**src/rtl/mem_arb_pkg.sv**
```systemverilog
// Shared types and helpers for the memory-port arbiter.
package mem_arb_pkg;

  // Transaction sequencer states.
  typedef enum logic [1:0] {
    IDLE   = 2'd0,
    I_BUSY = 2'd1,
    D_BUSY = 2'd2,
    RESP   = 2'd3
  } state_e;

  // Which requester owns the transaction in flight.
  typedef enum logic [1:0] {
    NONE  = 2'd0,
    OWN_I = 2'd1,
    OWN_D = 2'd2
  } owner_e;

  // Number of byte-offset bits inside one cache line.
  function automatic int line_off_bits(input int line_w);
    return $clog2(line_w / 8);
  endfunction

endpackage

```
**src/rtl/mem_arb_sel.sv**
```systemverilog
// Grant selection: D-side priority with a bounded streak so a pending
// I-side request is forced through after MAX_D_STREAK consecutive D grants.
module mem_arb_sel
  import mem_arb_pkg::*;
#(
  parameter int MAX_D_STREAK = 4
) (
  input  logic   clk,
  input  logic   reset,
  input  logic   ic_req_i,
  input  logic   dc_req_i,
  input  logic   grant_i,
  output owner_e winner_o
);

  localparam int                 StreakW   = $clog2(MAX_D_STREAK + 1);
  localparam logic [StreakW-1:0] StreakMax = StreakW'(MAX_D_STREAK);

  logic [StreakW-1:0] d_streak_q;
  logic [StreakW-1:0] d_streak_d;

  // Winner: D unless I is pending and D has used up its streak.
  always_comb begin
    // NOTE: every output of a combinational block gets a default first so no path leaves it unassigned (no latch).
    winner_o = NONE;
    if (dc_req_i && !(ic_req_i && (d_streak_q == StreakMax))) begin
      winner_o = OWN_D;
    end else if (ic_req_i) begin
      winner_o = OWN_I;
    end
  end

  // Streak update on a grant: count D wins that starved a waiting I, otherwise clear.
  always_comb begin
    d_streak_d = d_streak_q;
    if (grant_i) begin
      if ((winner_o == OWN_D) && ic_req_i) begin
        if (d_streak_q != StreakMax) begin
          d_streak_d = d_streak_q + 1'b1;
        end
      end else begin
        d_streak_d = '0;
      end
    end
  end

  // Streak register.
  always_ff @(posedge clk or posedge reset) begin
    // NOTE: clocked state uses non-blocking assignments so every register samples pre-edge values.
    if (reset) begin
      d_streak_q <= '0;
    end else begin
      d_streak_q <= d_streak_d;
    end
  end

endmodule

```
**src/rtl/mem_arbiter.sv**
```systemverilog
// Shares one main-memory port between I-cache refills and D-cache
// refill/writeback. One line transaction at a time:
// IDLE -> I_BUSY | D_BUSY -> RESP -> IDLE.
module mem_arbiter
  import mem_arb_pkg::*;
#(
  parameter int LINE_W       = 128,
  parameter int MAX_D_STREAK = 4
) (
  input  logic              clk,
  input  logic              reset,
  input  logic              ic_req,
  input  logic [31:0]       ic_addr,
  input  logic              ic_cancel,
  output logic              ic_ack,
  output logic [LINE_W-1:0] ic_rdata,
  input  logic              dc_req,
  input  logic              dc_we,
  input  logic [31:0]       dc_addr,
  input  logic [LINE_W-1:0] dc_wdata,
  output logic              dc_ack,
  output logic [LINE_W-1:0] dc_rdata,
  output logic              mem_req,
  output logic              mem_we,
  output logic [31:0]       mem_addr,
  output logic [LINE_W-1:0] mem_wdata,
  input  logic              mem_ready,
  input  logic [LINE_W-1:0] mem_rdata,
  output logic              busy
);

  localparam int          OffW     = line_off_bits(LINE_W);
  localparam logic [31:0] AddrMask = ~((32'd1 << OffW) - 32'd1);

  state_e            state_q, state_d;
  owner_e            owner_q, owner_d;
  logic              cancel_q, cancel_d;
  logic              mem_we_q, mem_we_d;
  logic [31:0]       mem_addr_q, mem_addr_d;
  logic [LINE_W-1:0] mem_wdata_q, mem_wdata_d;
  logic [LINE_W-1:0] rdata_q, rdata_d;

  owner_e winner;
  logic   grant;

  // Requests are only sampled in IDLE.
  assign grant = (state_q == IDLE) && (winner != NONE);

  mem_arb_sel #(
    .MAX_D_STREAK(MAX_D_STREAK)
  ) u_sel (
    .clk     (clk),
    .reset   (reset),
    .ic_req_i(ic_req),
    .dc_req_i(dc_req),
    .grant_i (grant),
    .winner_o(winner)
  );

  // Next state: capture the granted side's request, wait for memory, respond for one cycle.
  always_comb begin
    state_d     = state_q;
    owner_d     = owner_q;
    cancel_d    = cancel_q;
    mem_we_d    = mem_we_q;
    mem_addr_d  = mem_addr_q;
    mem_wdata_d = mem_wdata_q;
    rdata_d     = rdata_q;
    unique case (state_q)
      IDLE: begin
        if (winner == OWN_I) begin
          state_d     = I_BUSY;
          owner_d     = OWN_I;
          mem_we_d    = 1'b0;
          mem_addr_d  = ic_addr & AddrMask;
          mem_wdata_d = '0;
          // A redirect in the grant cycle already kills the response.
          cancel_d    = ic_cancel;
        end else if (winner == OWN_D) begin
          state_d     = D_BUSY;
          owner_d     = OWN_D;
          mem_we_d    = dc_we;
          mem_addr_d  = dc_addr & AddrMask;
          mem_wdata_d = dc_wdata;
        end
      end
      I_BUSY: begin
        if (ic_cancel) begin
          cancel_d = 1'b1;
        end
        if (mem_ready) begin
          rdata_d = mem_rdata;
          state_d = RESP;
        end
      end
      D_BUSY: begin
        if (mem_ready) begin
          rdata_d = mem_rdata;
          state_d = RESP;
        end
      end
      RESP: begin
        state_d  = IDLE;
        owner_d  = NONE;
        cancel_d = 1'b0;
      end
      default: begin
        state_d = IDLE;
      end
    endcase
  end

  // State, request and response registers.
  always_ff @(posedge clk or posedge reset) begin
    if (reset) begin
      state_q     <= IDLE;
      owner_q     <= NONE;
      cancel_q    <= 1'b0;
      mem_we_q    <= 1'b0;
      mem_addr_q  <= '0;
      // NOTE: wide line registers are reset too because they drive outputs that must read zero after reset.
      mem_wdata_q <= '0;
      rdata_q     <= '0;
    end else begin
      state_q     <= state_d;
      owner_q     <= owner_d;
      cancel_q    <= cancel_d;
      mem_we_q    <= mem_we_d;
      mem_addr_q  <= mem_addr_d;
      mem_wdata_q <= mem_wdata_d;
      rdata_q     <= rdata_d;
    end
  end

  // mem_req decodes straight from state so an asynchronous reset drops it at once.
  assign mem_req   = (state_q == I_BUSY) || (state_q == D_BUSY);
  assign mem_we    = mem_we_q;
  assign mem_addr  = mem_addr_q;
  assign mem_wdata = mem_wdata_q;
  assign busy      = (state_q != IDLE);

  assign ic_ack   = (state_q == RESP) && (owner_q == OWN_I) && !cancel_q;
  assign dc_ack   = (state_q == RESP) && (owner_q == OWN_D);
  assign ic_rdata = rdata_q;
  assign dc_rdata = rdata_q;

endmodule

```
**config.mk**
```make
export PLATFORM = asap7
export DESIGN_NAME = mem_arbiter
export DESIGN_NICKNAME = d
export VERILOG_FILES = /design/src/rtl/mem_arb_pkg.sv /design/src/rtl/mem_arb_sel.sv /design/src/rtl/mem_arbiter.sv
export SDC_FILE = /design/constraint.sdc
export NUM_CORES = 1
export LEC_CHECK = 0
export ABC_AREA = 1
export BUFFER_PORTS_ARGS = -buffer_cell BUFx3_ASAP7_75t_R
export CAP_MARGIN = 20
export CORE_AREA = 1 1 24.7 24.9
export CORNER = TC
export CTS_CLUSTER_DIAMETER = 25
export CTS_CLUSTER_SIZE = 25
export DETAILED_ROUTE_END_ITERATION = 6
export DIE_AREA = 0 0 25.7 25.9
export MAX_ROUTING_LAYER = M5
export PLACE_DENSITY_LB_ADDON = 0.2
export SLEW_MARGIN = 20
export SYNTH_ARGS = -nofsm -noshare
export SYNTH_HDL_FRONTEND = slang
export SYNTH_HIERARCHICAL = 1
export SYNTH_MINIMUM_KEEP_SIZE = 0
export SYNTH_SLANG_ARGS = --single-unit
```
**constraint.sdc**
```tcl
# times in ps, capacitances in fF
create_clock -name clk -period 1010 [get_ports clk]
set_input_delay 50.5 -clock clk [delete_from_list [all_inputs] [get_ports clk]]
set_output_delay 50.5 -clock clk [all_outputs]
set_load 0.5 [all_outputs]
```
# Word-level counts from Yosys, hierarchy flattened
# Index checks and enable logic that the tools add are counted.
[word_totals]
in_bits = 327
wordCells = 64
output_inout_bits = 421
ff_bits = 297
[op_classes]
eq_ne = 14
n_reduce_logical = 23
muxes = 18
add_sub_neg = 1
[op_table]
columns = ["operator", "count"]
rows = [
  ["$mux W128", 2],
  ["$mux W32", 2],
  ["$reduce_and A2 Y1", 5],
  ["$eq A2 B2 Y1 const B", 4],
  ["$mux W2", 4],
  ["$reduce_bool A2 Y1", 4],
  ["$logic_and A1 B1 Y1", 7],
  ["$eq A2 B1 Y1 const B", 3],
  ["$mux W3", 2],
  ["$pmux W2 S3", 1],
  ["$mux W1", 5],
  ["$ne A2 B1 Y1 const B", 2],
  ["$ne A2 B2 Y1 const B", 2],
  ["$pmux W2 S2", 1],
  ["$add A3 B1 Y3 const B", 1],
  ["$eq A3 B3 Y1 const B", 1],
  ["$ne A3 B1 Y1 const B", 1],
  ["$ne A3 B3 Y1 const B", 1],
  ["$pmux W1 S3", 1],
  ["$reduce_and A3 Y1", 1],
  ["$reduce_bool A3 Y1", 1],
  ["$logic_not A1 Y1", 2],
  ["$logic_not A2 Y1", 1],
  ["$reduce_or A2 Y1", 1],
  ["$logic_or A1 B1 Y1", 1],
]

# Depth between registers and ports, before layout
# Gate-level depths: netlist (run 1).
[depth]
ltp_word = 9
mapped_depth = 11

# Hierarchy
# Netlist (run 1), hierarchy kept.
[by_module_without_submodules]
columns = ["module", "n_inst", "cells_per_inst", "area_per_inst_um2"]
rows = [
  ["mem_arbiter", 1, 1449, 205.359],
  ["mem_arb_sel", 1, 23, 2.945],
]

# Worst setup path before layout (run 1)
# OpenSTA, ideal clock, no wires.
[synth_path]
path_type = "register to register"
startpoint = "reg u_sel.d_streak_q[0]"
endpoint = "reg mem_wdata_q[102], in the netlist mem_wdata[102]"
path_stages_with_launch = 11
required_ps = 982.1
arrival_ps = 313.8
slack_ps = 668.3
setup_time_ps = 27.9
synth_period_minus_slack_ps = 341.7
path_buffers = 2
path_cell_list = "DFFASRHQNx1 AND2x2 AOI21x1 NOR2x1 INVx1 NOR2x1 NAND2x1 NAND2x2 BUFx4f BUFx4f OAI22x1"
[synth_between]
elab_chain_len = 8
elab_cells_between_ends = 10
[synth_rtl]
columns = ["element", "line", "text"]
rows = [
  ["from (decl)", "mem_arb_sel.sv:19", "logic [StreakW-1:0] d_streak_q;"],
  ["from (signal assigned)", "mem_arb_sel.sv:53", "d_streak_q <= d_streak_d;"],
  ["$eq A3 B3 Y1 (*)", "mem_arb_sel.sv:26", "if (dc_req_i && !(ic_req_i && (d_streak_q == StreakMax))) begin"],
  ["$logic_and A1 B1 Y1 (*)", "mem_arb_sel.sv:26", ""],
  ["$logic_not A1 Y1 (*)", "mem_arb_sel.sv:26", ""],
  ["$logic_and A1 B1 Y1 (*)", "mem_arb_sel.sv:26", ""],
  ["$mux W2 (*)", "mem_arb_sel.sv:26", ""],
  ["via winner[1]", "mem_arbiter.sv:43", "owner_e winner;"],
  ["$eq A2 B1 Y1 / $eq A2 B2 Y1 (equally long branches)", "mem_arbiter.sv:71, mem_arbiter.sv:79", ""],
  ["$reduce_bool A2 Y1 (no source line)", "n/a", ""],
  ["$reduce_and A2 Y1 (no source line)", "n/a", ""],
  ["to (signal assigned)", "mem_arbiter.sv:130", "mem_wdata_q <= mem_wdata_d;"],
  ["to (decl)", "mem_arbiter.sv:40", "logic [LINE_W-1:0] mem_wdata_q, mem_wdata_d;"],
]
# The timed path passes the listed nets; every way through them passes the cells marked *.
# A chain may end at the register's enable or synchronous reset.

# Worst setup path after layout (run 1)
[layout_path]
startpoint = "reg u_sel.d_streak_q[0]"
endpoint = "reg mem_wdata_q[51], in the netlist mem_wdata[51]"
# Same word-level chain as after synthesis.

==> results, run 1 <==
- The initial utilization of the core area, before any placement, comes to approximately 37%.
- The clock buffer count from CTS is 15.
- The count of synthesis-stage warnings from yosys is 33.
- The number of nets at the end of the flow is 3253.
- Setup slack on the worst reg-to-reg path comes out at ~230 ps.
- The area added between synthesis and finish is 56.6%.
- The endpoint required time on the critical path is about 1100 ps.
- Walking the worst path, the cells encountered are AND2x2 -> AOI21x1 -> NOR2x1 -> NOR2x1 -> NAND2x2 -> NAND2x2 -> BUFx10 -> BUFx24 -> BUFx24 -> OAI22x1.
- Summed over all layers, the global routing overflow is 0.
- The detailed-route vias per instance is 5.94.
- The number of max-slew violations in the final report is 0.
- The synthesized instance count is around 1500.
- For this design the static power due to leakage is approximately 0.24 uW.
- The region available for standard cell placement spans approximately 560 um2.
- Summing the areas of all fa, ha and maj instances in the mapped netlist gives 0% of the synthesized area.
- Measured against its own limit, the worst slew margin works out to 19.2%.
- After Yosys synthesis, XOR and XNOR cells account for less than 1% of the synthesized area.
- Summing all flip-flop and latch instances after layout gives between 100 and 150 um2.
- The category of the critical setup timing path is flip-flop to flip-flop.
- After detailed routing, the average wire length per cell comes to 2.03 um.
- Clock-pin slew was measured on the worst setup and hold paths at roughly 20 ps.
- Summing the areas of all compound-gate instances in the mapped netlist gives 22.7% of the synthesized area.
- The final sum of negative setup slack is 0 ps.
- The initialized floorplan defines 88 standard-cell rows.
- The flow ran to the end, and the final reports show no timing, DRC or antenna violations.
- The final RePlAce weighted congestion is between 0.6 and 0.7.
- Before antenna repair, the detailed router went through 5 iterations.
- For this run, the register share of the synthesized area comes to between 50% and 60%.
- The number of distinct library cells after synthesis is 25.
- By area the synthesized netlist is led by DFFASRHQNx1 (53%), OAI22x1 (9.0%), INVx1 (9.0%), AOI21x1 (7.3%), BUFx2 (5.8%).
- The number of global-route vias before repair is approximately 17000.
- For this run, asynchronously set or reset flops after synthesis account for 100%.
- At the placement stage, the worst setup path has a slack of approximately 320 ps.
- The power density over the cells is between 5000 and 6000 nW/um2.
- The number of endpoints failing setup at the final stage is 0.
- In this design, the stage delay of the slowest critical-path cell is 115 ps.
- Along the worst path, the maximum fanout reaches between 40 and 50.
- The floorplan step set the die width to about 26 um.
- Subtracting the final worst setup slack from the clock period gives between 700 and 800 ps.
- Setup repair after global routing left no endpoint under its margin.
- The leading cell type in the layout, fill and taps excluded is BUFx3.
- The area of the die is around 670 um2.
- The overall via count from detail_route is between 15000 and 20000.
- The placed wire-length estimate is approximately 4.8 mm.
- The number of cell instances on the worst register-to-register path is 10.
- The most used flip-flop cell after synthesis is DFFASRHQNx1.
- The detailed router finished its first iteration with 270 violations.
- The share of the cycle needed by the critical path after routing is 76.8%.
- The largest delay contributor family on the critical path is simple AND/OR/NAND/NOR gates.
- The worst hold path belongs to the class input port to flip-flop.
- The multi-input gate area in the final layout is between 60 and 70 um2.
- Summing all placed instances gives a cell area of ~280 um2.
- The finished layout cell area is between 300 and 400 um2.
- Together, buffers and inverters on the worst path number 3.
- After filler insertion, the fill cell instance count of the layout stands at between 2000 and 3000.
- The sink count of the clock tree is ~290.
- The highest clock rate is roughly 1300 MHz.
- The count of input and output buffers is 735.
- Setup slack on the critical path of the routed design comes to ~230 ps.
- The synthesized netlist devotes just under 7% of its cell area to simple gates.
- The average cell area after synthesis is about 0.14 um2.
- 0 antenna diodes ended up in the layout.
- The critical path capture point type is a flip-flop.
- The cell type contributing the most total cell area after synthesis is DFFASRHQNx1.
- In this run the cell area of the synthesized design comes to 208 um2.
- Clock latency on the worst-skew pair, taken at its later pin, is ~85 ps.
- The post-detailed-route count of antenna-violating nets is 0.
- The tightest hold path in the finished design has a slack of 1.83 ps.
- The final wirelength is 6.31 mm.
- The CTS tree is done.
- Clock skew on the completed layout was measured at about 8.8 ps.
- The H-tree depth is 1.
- The number of hold violations in the final report came to 0.
- The root buffer cell chosen for the clock tree is BUFx8.
- By area, the combinational part of the netlist is dominated by compound AO/OA/AOI/OAI gates.
- The worst-case IR drop observed on VDD is roughly 2 mV.
- In this run the biggest area consumer among cell types represents 53.3% of the synthesized area.
- The total of flip-flops plus latches after synthesis is between 200 and 300.
- The hold-critical path depth is 4.
- The y dimension of the die is ~26 um.
- Of the cells placed in the final design, the portion with a size suffix greater than 1 is 47.1%.
- In the layout the commonest cells are BUFx3 (740), BUFx2 (596), INVx1 (427), DFFASRHQNx1 (293), TIEHIx1 (293).
- The slowest library cell on the worst path is NAND2x2.
- Counting along the longest clock path gives a buffer depth of 3.
- In the routed design, unresolved DRC markers number 0.
- The global-route wire length before repair is 9.52 mm.
- After layout, the design draws a total of 1850 uW.
- The arrival time of data at the critical path endpoint is around 830 ps.
- The type of element launching the critical path is a flip-flop.
- Pin placement for this block handled 748 I/O pins.
- Entering global routing, the biggest net connects 108 pins.
- The slew at the pin closest to its max-slew limit is around 260 ps.
- Across every metal layer, demand over resource in global routing totals around 14%.
- The total number of cells along the worst setup path is 10.
- The number of max-cap violations is 0.
- The post-cts repair resize count is 0.
power breakdown:
part           leakage, uW  switching (uW)  internal, uW  total [uW]
clock              0.00701             111          93.0         204
sequential          0.0518             123           577         700
combinational        0.184             451           491         942
worst min-delay path: stages:
cell     delay, ps
BUFx2           16
BUFx3           17
INVx1           10
OAI22x1          9
cells by family after synthesis:
group                     Yosys count
buffers and inverters             635
AOI/OAI and AO/OA                 381
other                               3
xor gates and xnor gates            4
and+or+nand+nor                   156
DFF                               293
layer usage:
metal	vias up	global-route usage, %	wire length (um)
M7	-	-	0
M4	384	5.17	817
M5	0	3.48	370
M6	0	-	0
M2	9721	24.3	2190
M1	6903	-	-
M3	1403	21.7	2930
sequential cells by signal, summed over array words and instances, names as in the netlist:
name	flops
dc_rdata	128
mem_wdata	128
mem_addr	28
u_sel/d_streak_q	3
owner_q	2
state_q	2
cancel_q	1
mem_we	1
stage by stage:
stage | utilization [%] | std cells
after floorplan | - | 1766
after global placement | 49.1 | 2483
after detailed placement | 49.1 | 2483
after CTS | 56.4 | 3001
after global routing | 58.0 | 3101
final | 58.0 | 3101
area by class of cell:
type                       count  area share, %
sequential                   293           34.1
clock buffer                  15           1.34
tap                          176           1.57
inverter                     430           5.79
multi-input combinational    541           19.0
tie                          297           3.98
timing repair buffer        1348           34.2
clock inverter                 1         0.0358
synth_stat cells, drive strengths merged (2+ instances only):
cell / count
DFFASRHQN: 293
OAI22: 129
NOR2: 137
INV: 430
BUF: 205
AOI21: 130
AND2: 2
OR3: 2
AO21: 32
XOR2: 3
NAND2: 11
OAI21: 89
TIEHI: 2
NAND3: 2
path summary, 6_finish.rpt:
| path | start | to |
|---|---|---|
| min in group asynchronous | reset | mem_wdata[94]$_DFFE_PP0P_ |
| max in group asynchronous | reset | mem_wdata[75]$_DFFE_PP0P_ |
| min reg2reg | mem_wdata[8]$_DFFE_PP0P_ | mem_wdata[8]$_DFFE_PP0P_ |
| max | u_sel/d_streak_q[0]$_DFFE_PP0P_ | mem_wdata[51]$_DFFE_PP0P_ |
| min | dc_wdata[109] | mem_wdata[109]$_DFFE_PP0P_ |
| max reg2reg | u_sel/d_streak_q[0]$_DFFE_PP0P_ | mem_wdata[51]$_DFFE_PP0P_ |
timing repair:
item,in CTS,in global routing
hold buffers,502,94
setup buffers,0,0
endpoints found under the hold margin,294,71
endpoints found under the setup margin,0,0
Note: power is estimated with default switching activity, not from simulation.
==> inputs of run 2 (changes only) <==
--- a/config.mk
+++ b/config.mk
@@ -5,15 +5,15 @@
 export SDC_FILE = /design/constraint.sdc
 export NUM_CORES = 1
 export LEC_CHECK = 0
-export ABC_AREA = 1
+export ABC_AREA = 0
 export BUFFER_PORTS_ARGS = -buffer_cell BUFx3_ASAP7_75t_R
 export CAP_MARGIN = 20
-export CORE_AREA = 1 1 24.7 24.9
+export CORE_AREA = 1 1 24.3 24.5
 export CORNER = TC
 export CTS_CLUSTER_DIAMETER = 25
 export CTS_CLUSTER_SIZE = 25
 export DETAILED_ROUTE_END_ITERATION = 6
-export DIE_AREA = 0 0 25.7 25.9
+export DIE_AREA = 0 0 25.3 25.5
 export MAX_ROUTING_LAYER = M5
 export PLACE_DENSITY_LB_ADDON = 0.2
 export SLEW_MARGIN = 20
==> constraint.sdc (replaced) <==
# times in ps, capacitances in fF
create_clock -name clk -period 693 [get_ports clk]
set_input_delay 34.65 -clock clk [delete_from_list [all_inputs] [get_ports clk]]
set_output_delay 34.65 -clock clk [all_outputs]
set_load 0.5 [all_outputs]
==> results, run 2 <==
- The count of input and output buffers is 735 (unchanged).
- The post-synthesis instance area came to 202 um2 (was 208 um2).
- The cell type contributing the most total cell area after synthesis was DFFASRHQNx1 (unchanged).
- The start point of the worst min-delay path was mem_rdata[24] (was dc_wdata[109]).
- The multi-input gate area in the final layout is 57.6 um2 (was 61.9 um2).
- The synthesized instance count is 1356 (was 1472).
- The number of inserted diodes came to 0 (unchanged).
- The proportion of register bits with asynchronous set or reset after synthesis was 100% (unchanged).
- The y dimension of the die was 25.5 um (was 25.9 um).
- The first-pass detailed-route iteration total is 4 (was 5).
- The number of rows in the core area is 86 (was 88).
- The number of endpoints failing setup at the final stage is 0 (unchanged).
- The number of max-cap violations came to 0 (unchanged).
- The clock share of power is 10.2% (was 11.0%).
- The arrival time of data at the critical path endpoint is 602 ps (was 834 ps).
- The critical register-to-register path startpoint is state_q[1]$_DFFE_PP0P_ (was u_sel/d_streak_q[0]$_DFFE_PP0P_).
- The sequential share of power is 33.2% (was 37.9%).
- The leading cell type in the layout, fill and taps excluded is BUFx3 (unchanged).
- The net switching power is 927 uW (was 685 uW).
- The maximum fanout along the worst path is 102 (was 49).
- The final RePlAce weighted congestion was 0.671 (was 0.649).
- The post-cts repair resize count is 0 (unchanged).
- Unrepaired setup endpoints after global routing: false (unchanged).
- The fraction of post-synthesis cell area in the top cell type by area is 55.0% (was 53.3%).
- Outcome: complete, no violations (unchanged).
- The average cell area after synthesis is 0.149 um2 (was 0.142 um2).
- The post-detailed-route count of antenna-violating nets came to 0 (unchanged).
- The final sum of negative setup slack came to 0 ps (unchanged).
- The category of the critical setup timing path is flip-flop to flip-flop (unchanged).
- The proportion of layout cells with a drive suffix above 1 is 60.4% (was 47.1%).
- The starting DRC count in detailed routing is 421 (was 270).
- The number of hold violations in the final report was 0 (unchanged).
- Highest-count cells in the layout ignoring fill and taps: BUFx3 (741), BUFx2 (666), INVx1 (297), DFFASRHQNx1 (293), TIEHIx1 (293) (was BUFx3 (740), BUFx2 (596), INVx1 (427), DFFASRHQNx1 (293), TIEHIx1 (293)).
- The worst-skew pair later-pin latency is 84 ps (was 85 ps).
- The average wire per standard cell came to 2.17 um (was 2.03 um).
- The class of the most critical hold timing path was input port to flip-flop (unchanged).
- The sink count of the clock tree is 293 (unchanged).
- The total of flip-flops plus latches after synthesis is 293 (unchanged).
- The area of the die is 645 um2 (was 666 um2).
- The final critical-path required period is 541 ps (was 775 ps).
- The share of the cycle needed by the critical path after routing came to 78.0% (was 76.8%).
- The final wirelength is 6.58 mm (was 6.31 mm).
- The cell with the most instances after synthesis is INVx1 (unchanged).
- The number of remaining DRC errors is 0 (unchanged).
- The post-synthesis sequential area ratio is 55.0% (was 53.3%).
- The H-tree depth came to 1 (unchanged).
- The worst slack after detailed placement was 199 ps (was 321 ps).
- The clock buffer count from CTS is 15 (unchanged).
- The overall via count from detail_route is 18800 (was 18400).
- The initial standard-cell utilization of the core is 37.3% (was 37.1%).
- The clock-pin slew on the worst setup and hold paths came to 21 ps (was 20 ps).
- The horizontal die dimension is 25.3 um (was 25.7 um).
- The remaining global-route overflow is 0 (unchanged).
- The slew at the pin closest to its max-slew limit is 275 ps (was 258 ps).
- The worst reg-to-reg setup slack is 152 ps (was 235 ps).
- The normalized max-slew margin came to 14.1% (was 19.2%).
- The number of global-route vias before repair is 17000 (was 17300).
- The worst hold slack after final layout is 3.02 ps (was 1.83 ps).
- The maximum number of buffers from clock root to sink is 3 (unchanged).
- The core outline area came to 540 um2 (was 562 um2).
- The endpoint required time on the critical path is 754 ps (was 1069 ps).
- The hold-fix buffer count after cts is 473 (was 502).
- The worst-case hold path end point is dc_rdata[24]$_DFFE_PP0P_ (was mem_wdata[109]$_DFFE_PP0P_).
- The pin count of the biggest net entering global routing came to 146 (was 108).
- The detailed-route vias per instance is 6.19 (was 5.94).
- The number of cell instances on the worst register-to-register path is 4 (was 10).
- The global-route usage over all layers was 14.9% (was 14.5%).
- The smallest setup slack after layout is 152 ps (was 235 ps).
- The number of distinct library cells after synthesis was 32 (was 25).
- The reported leakage power is 0.247 uW (was 0.242 uW).
- The global-route wire length before repair is 9.43 mm (was 9.52 mm).
- The number of nets at the end of the flow is 3189 (was 3253).
- The power density over the cells is 9040 nW/um2 (was 5660 nW/um2).
- The buffer type at the clock tree root is BUFx8 (unchanged).
- The post-CTS setup buffer count is 0 (unchanged).
- The highest clock rate is 1850 MHz (was 1290 MHz).
- Cells taking the most area after synthesis: DFFASRHQNx1 (55%), AO22x2 (8.8%), OA21x2 (8.0%), AO21x1 (7.2%), INVx1 (6.5%) (was DFFASRHQNx1 (53%), OAI22x1 (9.0%), INVx1 (9.0%), AOI21x1 (7.3%), BUFx2 (5.8%)).
- The critical path capture point type is a flip-flop (unchanged).
- The fraction of power spent switching nets is 32.0% (was 37.1%).
- The CTS tree is done (unchanged).
- The area added between synthesis and finish was 58.8% (was 56.6%).
- The logic gate share of total power is 56.6% (was 51.0%).
- The footprint of the flip-flops and latches was 111 um2 (unchanged).
- The filler cell count in the final layout was 2691 (was 2838).
- Leading post-synthesis cells by instance count: INVx1 (298), DFFASRHQNx1 (293), AO21x1 (166) (was INVx1 (428), DFFASRHQNx1 (293), BUFx2 (166)).
- The capturing point of the worst reg2reg path is dc_rdata[57]$_DFFE_PP0P_ (was mem_wdata[51]$_DFFE_PP0P_).
- The hold-critical path depth was 4 (unchanged).
- The number of max-slew violations in the final report is 0 (unchanged).
- The placed wire-length estimate came to 4.60 mm (was 4.80 mm).
- The most used flip-flop cell after synthesis is DFFASRHQNx1 (unchanged).
- The I/O pin total was 748 (unchanged).
- The maximum VDD drop is 2.79 mV (was 2.05 mV).
- The count of synthesis-stage warnings from yosys is 33 (unchanged).
- The cell-internal power is 1970 uW (was 1160 uW).
- The clock skew is 7.59 ps (was 8.81 ps).
- The type of element launching the critical path is a flip-flop (unchanged).
run 2: cell count changes after synthesis, sizes merged, moves of 89 or more:
| cell | change |
|---|---|
| OAI21 | -89 |
| AO22 | +129 |
| AOI21 | -129 |
| INV | -131 |
| AO21 | +134 |
| OA21 | +157 |
| NOR2 | -136 |
| OAI22 | -129 |
run 2: critical path, cell delays in order (launching register included):
cell and delay (ps):
DFFASRHQNx1 100, XOR2x2 108, NAND2x2 106, BUFx6f 59, OA21x2 52
run 2: stage by stage:
stage / cells / total power [uW] / instance area (um2) / utilization, %
finish: 3033 / 2900 / 321 / 59.3
global route: 3033 / 3000 / 321 / 59.3
CTS: 2835 / 2870 / 304 / 56.3
detailed placement: 2346 / 2480 / 265 / 49.1
global placement: 2346 / 2470 / 265 / 49.1
floorplan: 1650 / 1980 / 215 / -
run 2: worst max path at each step:
stage / cells after the start / start / end
floorplan: 1 / reset / cancel_q$_DFFE_PP0P_
global route: 4 / state_q[1]$_DFFE_PP0P_ / dc_rdata[56]$_DFFE_PP0P_
global placement: 4 / state_q[1]$_DFFE_PP0P_ / dc_rdata[87]$_DFFE_PP0P_
finish: 4 / state_q[1]$_DFFE_PP0P_ / dc_rdata[57]$_DFFE_PP0P_
CTS: 4 / state_q[1]$_DFFE_PP0P_ / dc_rdata[86]$_DFFE_PP0P_
detailed placement: 4 / state_q[1]$_DFFE_PP0P_ / dc_rdata[86]$_DFFE_PP0P_
run 2: cell type report:
type                    count  share of cell area (%)
repair buffers           1416                    36.2
flip-flops and latches    293                    34.7
multi-input cells         540                    18.0
inverters                 299                    4.12
tie cells                 297                    4.05
well taps                 172                    1.56
clock buffers              15                    1.36
clock inverters             1                  0.0364
run 2: routing by layer:
layer	share of wire, %	vias to the layer above	wire (um)	GRT usage, %
M2	33	9837	2190	24.9
M7	0	-	0	-
M6	0	0	0	-
M3	46	1592	3050	22.1
M5	7.3	0	480	4.80
M1	-	6895	-	-
M4	13	461	861	4.96
run 2: cell families (layout without fill, tap and decap cells):
family	Yosys count	after routing	synth area share, %
other	3	297	0.0650
AOI/OAI and AO/OA	459	459	24.8
DFF	293	293	55.0
buffers and inverters	520	1731	16.3
and+or+nand+nor	78	78	3.48
xor gates and xnor gates	3	3	0.246
run 2: power groups by stage:
stage	Clock, uW	Sequential [uW]	Combinational [uW]
floorplan	0	965	1020
global placement	0	973	1490
detailed placement	0	974	1500
CTS	301	963	1600
global route	315	972	1710
finish	297	961	1640
